**src/rtl/ksa_shuffle.sv**
```systemverilog
// KSA swap loop for RC4: walks i over a pre-initialised 256-byte S memory,
// accumulating j and swapping S[i]/S[j] through a synchronous single-port RAM.
module ksa_shuffle #(
  parameter int KEY_BYTES = 3
) (
  input  logic        CLOCK_50,
  input  logic        reset,
  input  logic        start,
  input  logic [23:0] secret_key,
  output logic [7:0]  address,
  output logic [7:0]  data,
  output logic        wren,
  input  logic [7:0]  q,
  output logic        busy,
  output logic        done
);

  typedef enum logic [3:0] {
    IDLE, READ_I, WAIT_I, GET_I, READ_J, WAIT_J, GET_J,
    WRITE_I, WRITE_J, NEXT, DONE
  } state_t;

  state_t      state, next_state;
  logic [7:0]  i, j, si, sj;
  logic [1:0]  key_idx;
  logic [7:0]  key_byte;

  always_comb begin
    key_byte = secret_key[7:0];
    case (key_idx)
      2'd0:    key_byte = secret_key[23:16];
      2'd1:    key_byte = secret_key[15:8];
      default: key_byte = secret_key[7:0];
    endcase
  end

  always_ff @(posedge CLOCK_50 or posedge reset) begin
    if (reset) state <= IDLE;
    else       state <= next_state;
  end

  // Each RAM read takes three states: present address, wait for the registered address, capture q.
  always_comb begin
    next_state = state;
    case (state)
      IDLE:    if (start) next_state = READ_I;
      READ_I:  next_state = WAIT_I;
      WAIT_I:  next_state = GET_I;
      GET_I:   next_state = READ_J;
      READ_J:  next_state = WAIT_J;
      WAIT_J:  next_state = GET_J;
      GET_J:   next_state = WRITE_I;
      WRITE_I: next_state = WRITE_J;
      WRITE_J: next_state = NEXT;
      NEXT:    next_state = (i == 8'd255) ? DONE : READ_I;
      DONE:    if (!start) next_state = IDLE;
      default: next_state = IDLE;
    endcase
  end

  always_ff @(posedge CLOCK_50 or posedge reset) begin
    if (reset) begin
      i       <= 8'd0;
      j       <= 8'd0;
      si      <= 8'd0;
      sj      <= 8'd0;
      key_idx <= 2'd0;
    end else begin
      case (state)
        IDLE: begin
          if (start) begin
            i       <= 8'd0;
            j       <= 8'd0;
            key_idx <= 2'd0;
          end
        end
        GET_I: begin
          si <= q;
          j  <= j + q + key_byte;
        end
        GET_J: sj <= q;
        NEXT: begin
          if (i != 8'd255) i <= i + 8'd1;
          key_idx <= (key_idx == 2'(KEY_BYTES - 1)) ? 2'd0 : key_idx + 2'd1;
        end
        default: ;
      endcase
    end
  end

  // An i==j iteration simply writes the same byte twice, so no special case is needed.
  always_comb begin
    address = 8'd0;
    data    = 8'd0;
    wren    = 1'b0;
    case (state)
      READ_I, WAIT_I: address = i;
      READ_J, WAIT_J: address = j;
      WRITE_I: begin
        address = i;
        data    = sj;
        wren    = 1'b1;
      end
      WRITE_J: begin
        address = j;
        data    = si;
        wren    = 1'b1;
      end
      default: ;
    endcase
  end

  assign busy = (state != IDLE) && (state != DONE);
  assign done = (state == DONE);

endmodule

```
**config.mk**
```make
export PLATFORM = asap7
export DESIGN_NAME = ksa_shuffle
export DESIGN_NICKNAME = d
export VERILOG_FILES = /design/src/rtl/ksa_shuffle.sv
export SDC_FILE = /design/constraint.sdc
export NUM_CORES = 1
export LEC_CHECK = 0
export ABC_AREA = 0
export BUFFER_PORTS_ARGS = -buffer_cell BUFx4_ASAP7_75t_R
export CELL_PAD_IN_SITES_DETAIL_PLACEMENT = 0
export CELL_PAD_IN_SITES_GLOBAL_PLACEMENT = 1
export CORE_MARGIN = 1.5
export CORE_UTILIZATION = 23
export CORNER = BC
export CTS_BUF_LIST = BUFx8_ASAP7_75t_R BUFx16f_ASAP7_75t_R
export CTS_CLUSTER_SIZE = 40
export DETAILED_ROUTE_END_ITERATION = 12
export PLACE_DENSITY_LB_ADDON = 0.1
export SLEW_MARGIN = 20
export SYNTH_ARGS = -nofsm -noshare
export SYNTH_HDL_FRONTEND = slang
export SYNTH_SLANG_ARGS = --single-unit
```
**constraint.sdc**
```tcl
# times in ps, capacitances in fF
create_clock -name CLOCK_50 -period 390 [get_ports CLOCK_50]
set_clock_uncertainty 15 [all_clocks]
set_input_delay 78 -clock CLOCK_50 [delete_from_list [all_inputs] [get_ports CLOCK_50]]
set_output_delay 78 -clock CLOCK_50 [all_outputs]
set_load 0.5 [all_outputs]
```
# Yosys cells after proc, flatten, opt, wreduce, memory -nomap -nowiden
# Index checks and enable logic that the tools add are counted.
# op_classes
muxes,15
n_reduce_logical,13
n_eq_ne,18
add_sub_neg,4
# ops
operator,n
one-hot mux 8 bit (2 select lines),5
one-hot mux 4 bit (11 select lines),1
adder 8 bit,2
== test 4 x 3 -> 1 bit (second input constant),4
2-to-1 mux 8 bit,2
== test 4 bit (second input constant),3
2-to-1 mux 4 bit,3
adder 8 x 1 -> 8 bit (second input constant),1
== test 4 x 2 -> 1 bit (second input constant),2
== test 8 bit (second input constant),1
!= test 8 bit (second input constant),1
!= test 2 bit (second input constant),3
AND reduction 2 bit,3
OR reduction 3 bit,2
== test 4 x 1 -> 1 bit (second input constant),1
zero test 4 bit,1
2-to-1 mux 2 bit,2
!= test 4 bit (second input constant),1
one-hot mux 2 bit (2 select lines),1
nonzero test 2 bit,2
nonzero test 4 bit,1
AND reduction 3 bit,1
adder 2 x 1 -> 2 bit (second input constant),1
== test 2 x 1 -> 1 bit (second input constant),1
other kinds (5),5
# totals
word_cells,56
inputBits,35
out_inout_bits,19
regBits,38

# Depth between registers and ports, before layout
# Gate-level depths: netlist (run 1).
# depth
word_depth,4
mapped_depth,13
depth_no_buf,12

# Worst setup path before layout (run 1)
# No wires, ideal clock.
# synth_timing
kind,register to register
startpoint,reg key_idx[0]
endpoint,reg j[7]
setup_time_ps,15.0
n_path_buf,2
arrival_ps,344.2
required_ps,360.0
slack_ps,15.8
period_less_slack_ps,374.2
stages_incl_launch_ff,14
cell_sequence,DFFASRHQNx1 > BUFx2 > BUFx2 > OA211x2 > INVx1 > OA21x2 > FAx1 > NOR2x1 > FAx1 > MAJx2 > AO21x1 > AO221x1 > AND4x1 > AO221x1
# synth_via
elab_chain_len,4
word_cells_on_any_way,5
classes_between,add/sub: 1; eq/ne: 1; mux: 2; reduce/logical: 1
# synth_lines
element,line_no,text
start: declaration,25,logic [1:0] key_idx;
start signal: assignment,84,key_idx <= (key_idx == 2'(KEY_BYTES - 1)) ? 2'd0 : key_idx + 2'd1;
== test 2 x 1 -> 1 bit / zero test 2 bit (equally long branches),30,case (key_idx)
one-hot mux 8 bit (2 select lines) *,30,
adder 8 bit *,79,j <= j + q + key_byte;
one-hot mux 8 bit (2 select lines) *,69,case (state)
end signal: assignment,79,
end: declaration,24,"logic [7:0] i, j, si, sj;"
# Every way passes the cells marked *; elsewhere a longest branch is shown, timed or not.
# A chain may end at the register's enable or synchronous reset.

# Worst setup path in the final report (run 1)
# Ends and elaborated chain as after synthesis.

==> metrics.txt, run 1 <==
Max Slew Vio Count=0; Final ANT Viol Nets=0; setup TNS=0 ps; drt total wl=1.04 mm; Reg clk slew, reported paths=13 ps; Initial DRT Pass Iterations=3; min Tclk post-route=375 ps; cells after synthesis=309; fill cell count=866; synth warn=1; crit path kind=reg -> reg; Worst-Skew Late Latency=37 ps; M3 usage=9.10%; Comb pwr share=53.5%; gr ovfl total=0; drt drc=0; area leader, netlist=DFFASRHQNx1; largest net degree at the start of global routing=23; Synth Cell Area=41.5 um2; Cell variety after synth=37; status=complete, no violations; leak pwr=27.8 nW; # resized after CTS=0; Max Cap Viol=0; synth top area cells=DFFASRHQNx1 (35%), NAND2x1 (8.0%), OAI22x1 (6.3%); P_int=396 uW; CTS sink cnt=38; setup violators final=0; share of cells above drive strength 1=33.8%; data required time at the worst endpoint=399 ps; maximum fanout along the worst path=13; CTS root buffer=BUFx8; Slew HR=61.4%; DR vias/cell=6.34; Min Hold Slack=32.5 ps; via count=3096; IO Pins=54; FP Rows=49; clock power share=19.3%; DP Wirelength=823 um; peak supply drop=3.37 mV; PortBufs=53; CTS tree=built; WL per Instance=2.13 um; Top FF cell, synth=DFFASRHQNx1; Max H-tree Level=2; 1st-iter DRT viols=70; Synth top area share=34.7%; Setup crit end kind=flip-flop; post-synthesis sequential area ratio=34.7%; Async SR Flop Fraction=100%; Slew @ Worst Pin=123 ps; DIE WIDTH=16.4 um; Synth Register Bits=38; Tot Pwr=628 uW; Setup Fix Bufs, Post-CTS=0; CTS Buf Count=5; Fmax=2660 MHz; M2 Use GR=10.8%; maximum clock insertion buffer count=2; GR Util M4=1.34%; top cells by count, synth=DFFASRHQNx1 (38), NAND2x1 (38), INVx1 (37); gr usage total=4.76%; Antenna Cells=0; fin crit share=96.3%; GR peak layer=M2; global-route wire length before repair=1.58 mm; full die area=270 um2; Layout area overhead=23.3%; Net Sw Power=232 uW; synthesized area per cell=0.134 um2; vias in the first global route=2876; CP arrival=385 ps; sw frac=36.9%; RSZ-0062 raised after global routing=false; startpoint types=flip-flop; Reg power frac=27.2%; Die Span Y=16.4 um; core area=177 um2; hold crit path type=reg -> reg; Pwr per Cell Area=12300 nW/um2; GPL Wtd Cong=0.534; # nets final=432; Initial Util=23.4%; Fin. Hold Viols=0; Hold Buf Count CTS=0
==> registers in the layout, indices dropped and copies added, names as in the netlist <==
register,flops
si,8
sj,8
j,8
i,8
key_idx,2
state,4
==> worst max-delay path: stages, from the launching register on <==
cell and delay [ps]:
DFFASRHQNx1 59, BUFx3 29, NAND2x1 8, OA211x2 25
INVx1 6, OA21x2 18, FAx1 92, OA211x2 55
AO221x1 26, NOR2x1 8, AO221x1 19
==> per-layer routing <==
metal / wire, um / part of all wire, %
M2: 433 / 42
M3: 490 / 47
M4: 50 / 4.8
M5: 65 / 6.3
M6: 0 / 0
M7: 0 / 0
==> placed cells by master (no fill, tap or decap), types with 5 or more instances in the layout <==
cell type,synthesis,routed
AO21x1,18,18
FAx1,8,8
NAND2x1,38,38
INVx1,37,37
OR3x1,11,11
OAI22x1,18,18
AND3x1,9,9
OA211x2,11,11
BUFx4,0,53
BUFx8,0,5
TIEHIx1,1,38
BUFx3,1,5
OR2x2,8,8
AND4x1,7,7
OAI21x1,11,11
DFFASRHQNx1,38,38
NOR2x1,10,10
XNOR2x2,7,7
OA21x2,25,25
==> power groups by stage <==
stage / logic, mW / clock network [mW] / registers (mW)
6_report: 0.336 / 0.122 / 0.171
3_3_place_gp: 0.339 / 0 / 0.174
4_1_cts: 0.341 / 0.125 / 0.171
3_5_place_dp: 0.340 / 0 / 0.174
2_1_floorplan: 0.270 / 0 / 0.169
5_1_grt: 0.355 / 0.130 / 0.172
==> through the flow <==
stage                     instance area [um2]  utilization [%]  std cells  setup slack [ps]
after floorplan                          43.2                -        346              15.8
after global placement                   50.1             28.3        480              12.7
after detailed placement                 50.1             28.3        480              8.85
after CTS                                51.2             28.9        488              14.1
after global routing                     51.2             28.9        488              1.83
final                                    51.2             28.9        488              14.5
==> final cells by class <==
class / count / area (um2) / share of cell area [%]
Inverter: 38 / 1.72 / 3.36
Tie cell: 38 / 1.66 / 3.25
Multi-Input combinational cell: 210 / 23.6 / 46.1
Clock inverter: 3 / 0.248 / 0.484
Timing Repair Buffer: 58 / 5.85 / 11.4
Clock buffer: 5 / 0.875 / 1.71
Tap cell: 98 / 2.86 / 5.58
Sequential cell: 38 / 14.4 / 28.1
==> worst paths after layout <==
kind                                   startpoint           endpoint  slack [ps]  cells past startpoint
setup / recovery           key_idx[0]$_DFFE_PP0P_   j[7]$_DFFE_PP0P_          15                     10
hold reg to reg                  i[5]$_DFFE_PP0P_   i[5]$_DFFE_PP0P_          33                      1
hold / removal                   i[5]$_DFFE_PP0P_   i[5]$_DFFE_PP0P_          33                      1
min in group asynchronous                   reset   i[7]$_DFFE_PP0P_          58                      2
setup reg to reg           key_idx[0]$_DFFE_PP0P_   j[7]$_DFFE_PP0P_          15                     10
max in group asynchronous                   reset  sj[4]$_DFFE_PP0P_         237                      3
==> kinds of logic (layout without fill, tap and decap cells) <==
group                      count (synthesis)  count (layout)  synth area share, %
adders and majority gates                  9               9                 4.25
xor gates and xnor gates                  10              10                 3.86
DFF                                       38              38                 34.7
and+or+nand+nor                           95              95                 21.2
AOI/OAI and AO/OA                         96              96                 27.6
other                                      1              38                0.105
buffers and inverters                     60             104                 8.39
(Power assumes the default switching activity.)
==> run 2, diff against run 1 <==
==> constraint.sdc (replaced) <==
# times in ps, capacitances in fF
create_clock -name CLOCK_50 -period 366 [get_ports CLOCK_50]
set_clock_uncertainty 15 [all_clocks]
set_input_delay 73.2 -clock CLOCK_50 [delete_from_list [all_inputs] [get_ports CLOCK_50]]
set_output_delay 73.2 -clock CLOCK_50 [all_outputs]
set_load 0.5 [all_outputs]
==> run 2 against run 1 <==
Effect of this change: non-clock buffer count up 6; flip-flop and latch count unchanged; clock power up 9.8%; largest power group unchanged; highest routed layer unchanged.
==> metrics.txt, run 2 (synthesis gave the netlist of run 1 again) <==
Antenna Cells=0; CP arrival=361 ps; hold path depth=1; status=complete, no violations; leak pwr=28.7 nW; CTS root buffer=BUFx8; Initial Util=23.4%; setup TNS=0 ps; Final ANT Viol Nets=0; Max Slew Vio Count=0; core area=177 um2; Final Non-Filler Cells=494; data required time at the worst endpoint=376 ps; Pwr per Cell Area=13200 nW/um2; fin crit share=95.8%; uppermost layer routed=M5; DIE WIDTH=16.4 um; Layout area overhead=24.7%; startpoint types=flip-flop; WL M3=496 um; M4 routed WL=42 um; share of cells above drive strength 1=34.8%; min Tclk post-route=351 ps; fin area=51.8 um2; WL per Instance=2.15 um; drt total wl=1.06 mm; utilization after layout=29.2%; Worst-Skew Late Latency=38 ps; RSZ-0062 raised after global routing=false; peak supply drop=2.81 mV; CTS tree=built; CTS Buf Count=5; maximum fanout along the worst path=6; most frequent cells in the layout=BUFx4 (53), NAND2x1 (38), DFFASRHQNx1 (38), TIEHIx1 (38), INVx1 (37); PortBufs=53; Reg clk slew, reported paths=14 ps; vias in the first global route=2947; CTS sink cnt=38; Slew @ Worst Pin=111 ps; Slew HR=65.3%; via count=3135; crit path kind=reg -> reg; full die area=270 um2; IO Pins=54; DP Wirelength=811 um; Max Cap Viol=0; 1st-iter DRT viols=72; Initial DRT Pass Iterations=4; Post-Place Cells=484; maximum clock insertion buffer count=2; Fin. Hold Viols=0; Hold Buf Count CTS=0; drt drc=0; Max H-tree Level=2; Worst Hold End=i[5]$_DFFE_PP0P_; Setup crit end kind=flip-flop; setup violators final=0; most common cell after layout, fill and taps aside=BUFx4; global-route wire length before repair=1.62 mm; hold crit path type=reg -> reg; FP Rows=49; Fmax=2850 MHz; DR vias/cell=6.35; Die Span Y=16.4 um; largest net degree at the start of global routing=39; gr usage total=4.88%; gr ovfl total=0; FF-to-FF Start=key_idx[0]$_DFFE_PP0P_; Hold Path Origin=i[5]$_DFFE_PP0P_; Tot Pwr=686 uW; R2R cell count=13; M2 WL=463 um; worst reg2reg endpoint=j[7]$_DFFE_PP0P_; placed cell areas=50.4 um2; flop-to-flop setup slack=15 ps; GPL Wtd Cong=0.523; # nets final=438
[run 2: where the power goes]
part	internal (mW)	total, mW	switching (mW)
sequential	0.155	0.181	0.0263
clock	0.0668	0.134	0.0672
combinational	0.208	0.371	0.163
[run 2: worst max path at each step]
stage | start | endpoint | slack (ps) | depth (start not counted)
after floorplan | key_idx[0]$_DFFE_PP0P_ | j[7]$_DFFE_PP0P_ | 2 | 13
after global placement | secret_key[18] | j[7]$_DFFE_PP0P_ | -7 | 13
after detailed placement | secret_key[18] | j[7]$_DFFE_PP0P_ | -10 | 13
after CTS | key_idx[0]$_DFFE_PP0P_ | j[7]$_DFFE_PP0P_ | 9 | 13
after global routing | key_idx[0]$_DFFE_PP0P_ | j[7]$_DFFE_PP0P_ | 5 | 13
final | key_idx[0]$_DFFE_PP0P_ | j[7]$_DFFE_PP0P_ | 15 | 13
[run 2: what timing repair did]
item / CTS / global route
gates resized for setup: 0 / 0
setup endpoints to repair: 0 / 1
hold endpoints to repair: 0 / 0
setup buffers: 0 / 2
[run 2: area by class of cell]
class	instances	area, um2
Timing Repair Buffer	64	6.43
Tap cell	98	2.86
Sequential cell	38	14.4
Fill cell	875	125
Clock inverter	3	0.248
Multi-Input combinational cell	210	23.6
Inverter	38	1.72
Tie cell	38	1.66
Clock buffer	5	0.875
[run 2: worst max-delay path, cell delays in order, from the launching register on]
cell and delay (ps):
DFFASRHQNx1 47, BUFx6f 17, NAND2x1 6, OA211x2 24, INVx1 6, OA21x2 17
FAx1 57, INVx1 16, FAx1 28, MAJx2 26, AO21x1 14, AO221x1 23
AND4x1 22, AO221x1 15
[run 2: through the flow]
step,worst slack (ps),hold slack [ps]
finish,15.4,33.2
global placement,-6.66,32.0
CTS,8.54,32.4
global route,5.40,35.1
floorplan,1.92,29.2
detailed placement,-9.92,32.2
[run 2: routing by layer]
metal | up-vias | track usage (%)
M4 | 43 | 1.19
M1 | 1177 | -
M6 | 0 | 0
M5 | 0 | 2.06
M2 | 1806 | 11.3
M3 | 109 | 9.26
M7 | - | 0
==> run 3, diff against run 2 <==
--- a/config.mk
+++ b/config.mk
@@ -7,15 +7,12 @@
 export LEC_CHECK = 0
 export ABC_AREA = 0
 export BUFFER_PORTS_ARGS = -buffer_cell BUFx4_ASAP7_75t_R
-export CELL_PAD_IN_SITES_DETAIL_PLACEMENT = 0
-export CELL_PAD_IN_SITES_GLOBAL_PLACEMENT = 1
 export CORE_MARGIN = 1.5
 export CORE_UTILIZATION = 23
 export CORNER = BC
 export CTS_BUF_LIST = BUFx8_ASAP7_75t_R BUFx16f_ASAP7_75t_R
 export CTS_CLUSTER_SIZE = 40
 export DETAILED_ROUTE_END_ITERATION = 12
-export PLACE_DENSITY_LB_ADDON = 0.1
 export SLEW_MARGIN = 20
 export SYNTH_ARGS = -nofsm -noshare
 export SYNTH_HDL_FRONTEND = slang
==> run 3 against run 2 <==
Effect of this change: via count down 1.5%; flip-flop and latch count unchanged; sequential power about the same; register-to-register slack worse by 3 ps; routed wire length down 12%; critical path type unchanged; hold slack worse by 1.1 ps; critical endpoint unchanged; setup slack worse by 2.7 ps; maximum frequency down 0.76%; final cell count down 0.40%; sequential share of layout area up 0.13 points; clock power down 4%; combinational power about the same.
==> metrics.txt, run 3 (synthesis gave the netlist of run 1 again) <==
CP max stage cell=DFFASRHQNx1; data required time at the worst endpoint=374 ps; most common cell after layout, fill and taps aside=BUFx4; drt drc=0; Initial Util=23.4%; CP arrival=361 ps; Worst-Skew Late Latency=37 ps; Tot Pwr=679 uW; Pwr per Cell Area=13200 nW/um2; area of the multi-input gates=23.6 um2; 1st-iter DRT viols=66; Slew @ Worst Pin=130 ps; Reg clk slew, reported paths=13 ps; # resized after CTS=0; via count=3087; critical path startpoint=key_idx[0]$_DFFE_PP0P_; status=complete, no violations; full die area=270 um2; fin crit share=96.5%; DR vias/cell=6.27; Max Cap Viol=0; Max Slew Vio Count=0; Hold Buf Count CTS=0; WL per Instance=1.91 um; gr ovfl total=0; count of buffer and inverter cells on the critical path=2; largest stage delay on the critical path=58 ps; PortBufs=53; Setup crit end kind=flip-flop; Antenna Cells=0; maximum fanout along the worst path=13; CP cell instances=BUFx3 > NAND2x1 > OA211x2 > AO21x1 > FAx1 > INVx1 > NOR2x1 > FAx1 > MAJx2 > AO21x1 > AO221x1 > AND4x1 > AO221x1; fin area=51.6 um2; startpoint types=flip-flop; setup ws final=12.7 ps; gr usage total=4.31%; placed cell areas=50.4 um2; Crit path max-delay family=compound AO/OA/AOI/OAI gates; Initial DRT Pass Iterations=2; Fin. Hold Viols=0; DP Wirelength=761 um; Die Span Y=16.4 um; IO Pins=54; Slew HR=59.3%; crit path kind=reg -> reg; maximum clock insertion buffer count=2; min Tclk post-route=353 ps; most frequent cells in the layout=BUFx4 (53), NAND2x1 (38), DFFASRHQNx1 (38), TIEHIx1 (38), INVx1 (37); peak supply drop=3.17 mV; Final ANT Viol Nets=0; Seq. cell area=14.4 um2; # nets final=436; Layout area overhead=24.2%; leak pwr=28.2 nW; fill cell count=814; Post-Place Worst Slack=-11.1 ps; FF-to-FF Start=key_idx[0]$_DFFE_PP0P_; CTS sink cnt=38; Max H-tree Level=2; global-route wire length before repair=1.49 mm; largest net degree at the start of global routing=21; drt total wl=938 um; FP Rows=49; share of cells above drive strength 1=34.5%; setup violators final=0; CTS root buffer=BUFx8; Hold Path Origin=i[5]$_DFFE_PP0P_; DIE WIDTH=16.4 um; hold crit path type=reg -> reg; core area=177 um2; vias in the first global route=2943; Fmax=2830 MHz; Min Hold Slack=32.0 ps; CTS Buf Count=5; CTS tree=built; RSZ-0062 raised after global routing=false; GPL Wtd Cong=0.495
[run 3: area by class of cell]
cell class	instances	share of cell area (%)
Multi-Input combinational cell	210	45.8
Sequential cell	38	27.9
Timing Repair Buffer	62	12.0
Tap cell	98	5.54
Inverter	38	3.34
Tie cell	38	3.22
Clock buffer	5	1.70
Clock inverter	3	0.481
[run 3: worst register-to-register path, stage delays in order, from the launching register on]
cell	delay (ps)
DFFASRHQNx1	58
BUFx3	31
NAND2x1	14
OA211x2	20
AO21x1	15
FAx1	20
INVx1	21
NOR2x1	17
FAx1	27
MAJx2	26
AO21x1	14
AO221x1	23
AND4x1	23
AO221x1	16
[run 3: worst paths after layout]
check | to | slack [ps] | cells after the start
hold / removal | i[5]$_DFFE_PP0P_ | 32 | 1
setup / recovery | j[7]$_DFFE_PP0P_ | 13 | 13
min in group asynchronous | state[0]$_DFFE_PP0P_ | 57 | 2
max in group asynchronous | j[5]$_DFFE_PP0P_ | 211 | 3
hold reg to reg | i[5]$_DFFE_PP0P_ | 32 | 1
setup reg to reg | j[7]$_DFFE_PP0P_ | 13 | 13
[run 3: stage by stage]
step                      cells  util, %  setup TNS [ps]
final                       492     29.1               0
after global routing        492     29.1               0
after CTS                   491     29.1               0
after detailed placement    483     28.4           -12.6
after global placement      483     28.4           -2.55
after floorplan             346        -               0
[run 3: routing by layer]
| metal | global-route usage (%) | up-vias | part of all wire, % | routed length, um |
|---|---|---|---|---|
| M1 | - | 1173 | - | - |
| M2 | 9.57 | 1736 | 39 | 364 |
| M3 | 8.73 | 140 | 50 | 466 |
| M4 | 1.43 | 38 | 6.6 | 62 |
| M5 | 1.19 | 0 | 4.9 | 46 |
| M6 | 0 | 0 | 0 | 0 |
| M7 | 0 | - | 0 | 0 |
[run 3: timing repair]
action                                 CTS  global route
endpoints found under the hold margin    0             0
setup endpoints to repair                0             1
setup buffers                            0             1
[run 3: report_power, final]
| group | switching [mW] | total (mW) | internal, mW | leakage [nW] |
|---|---|---|---|---|
| combinational | 0.161 | 0.370 | 0.209 | 22.8 |
| sequential | 0.0251 | 0.180 | 0.155 | 4.47 |
| clock | 0.0621 | 0.129 | 0.0667 | 0.940 |
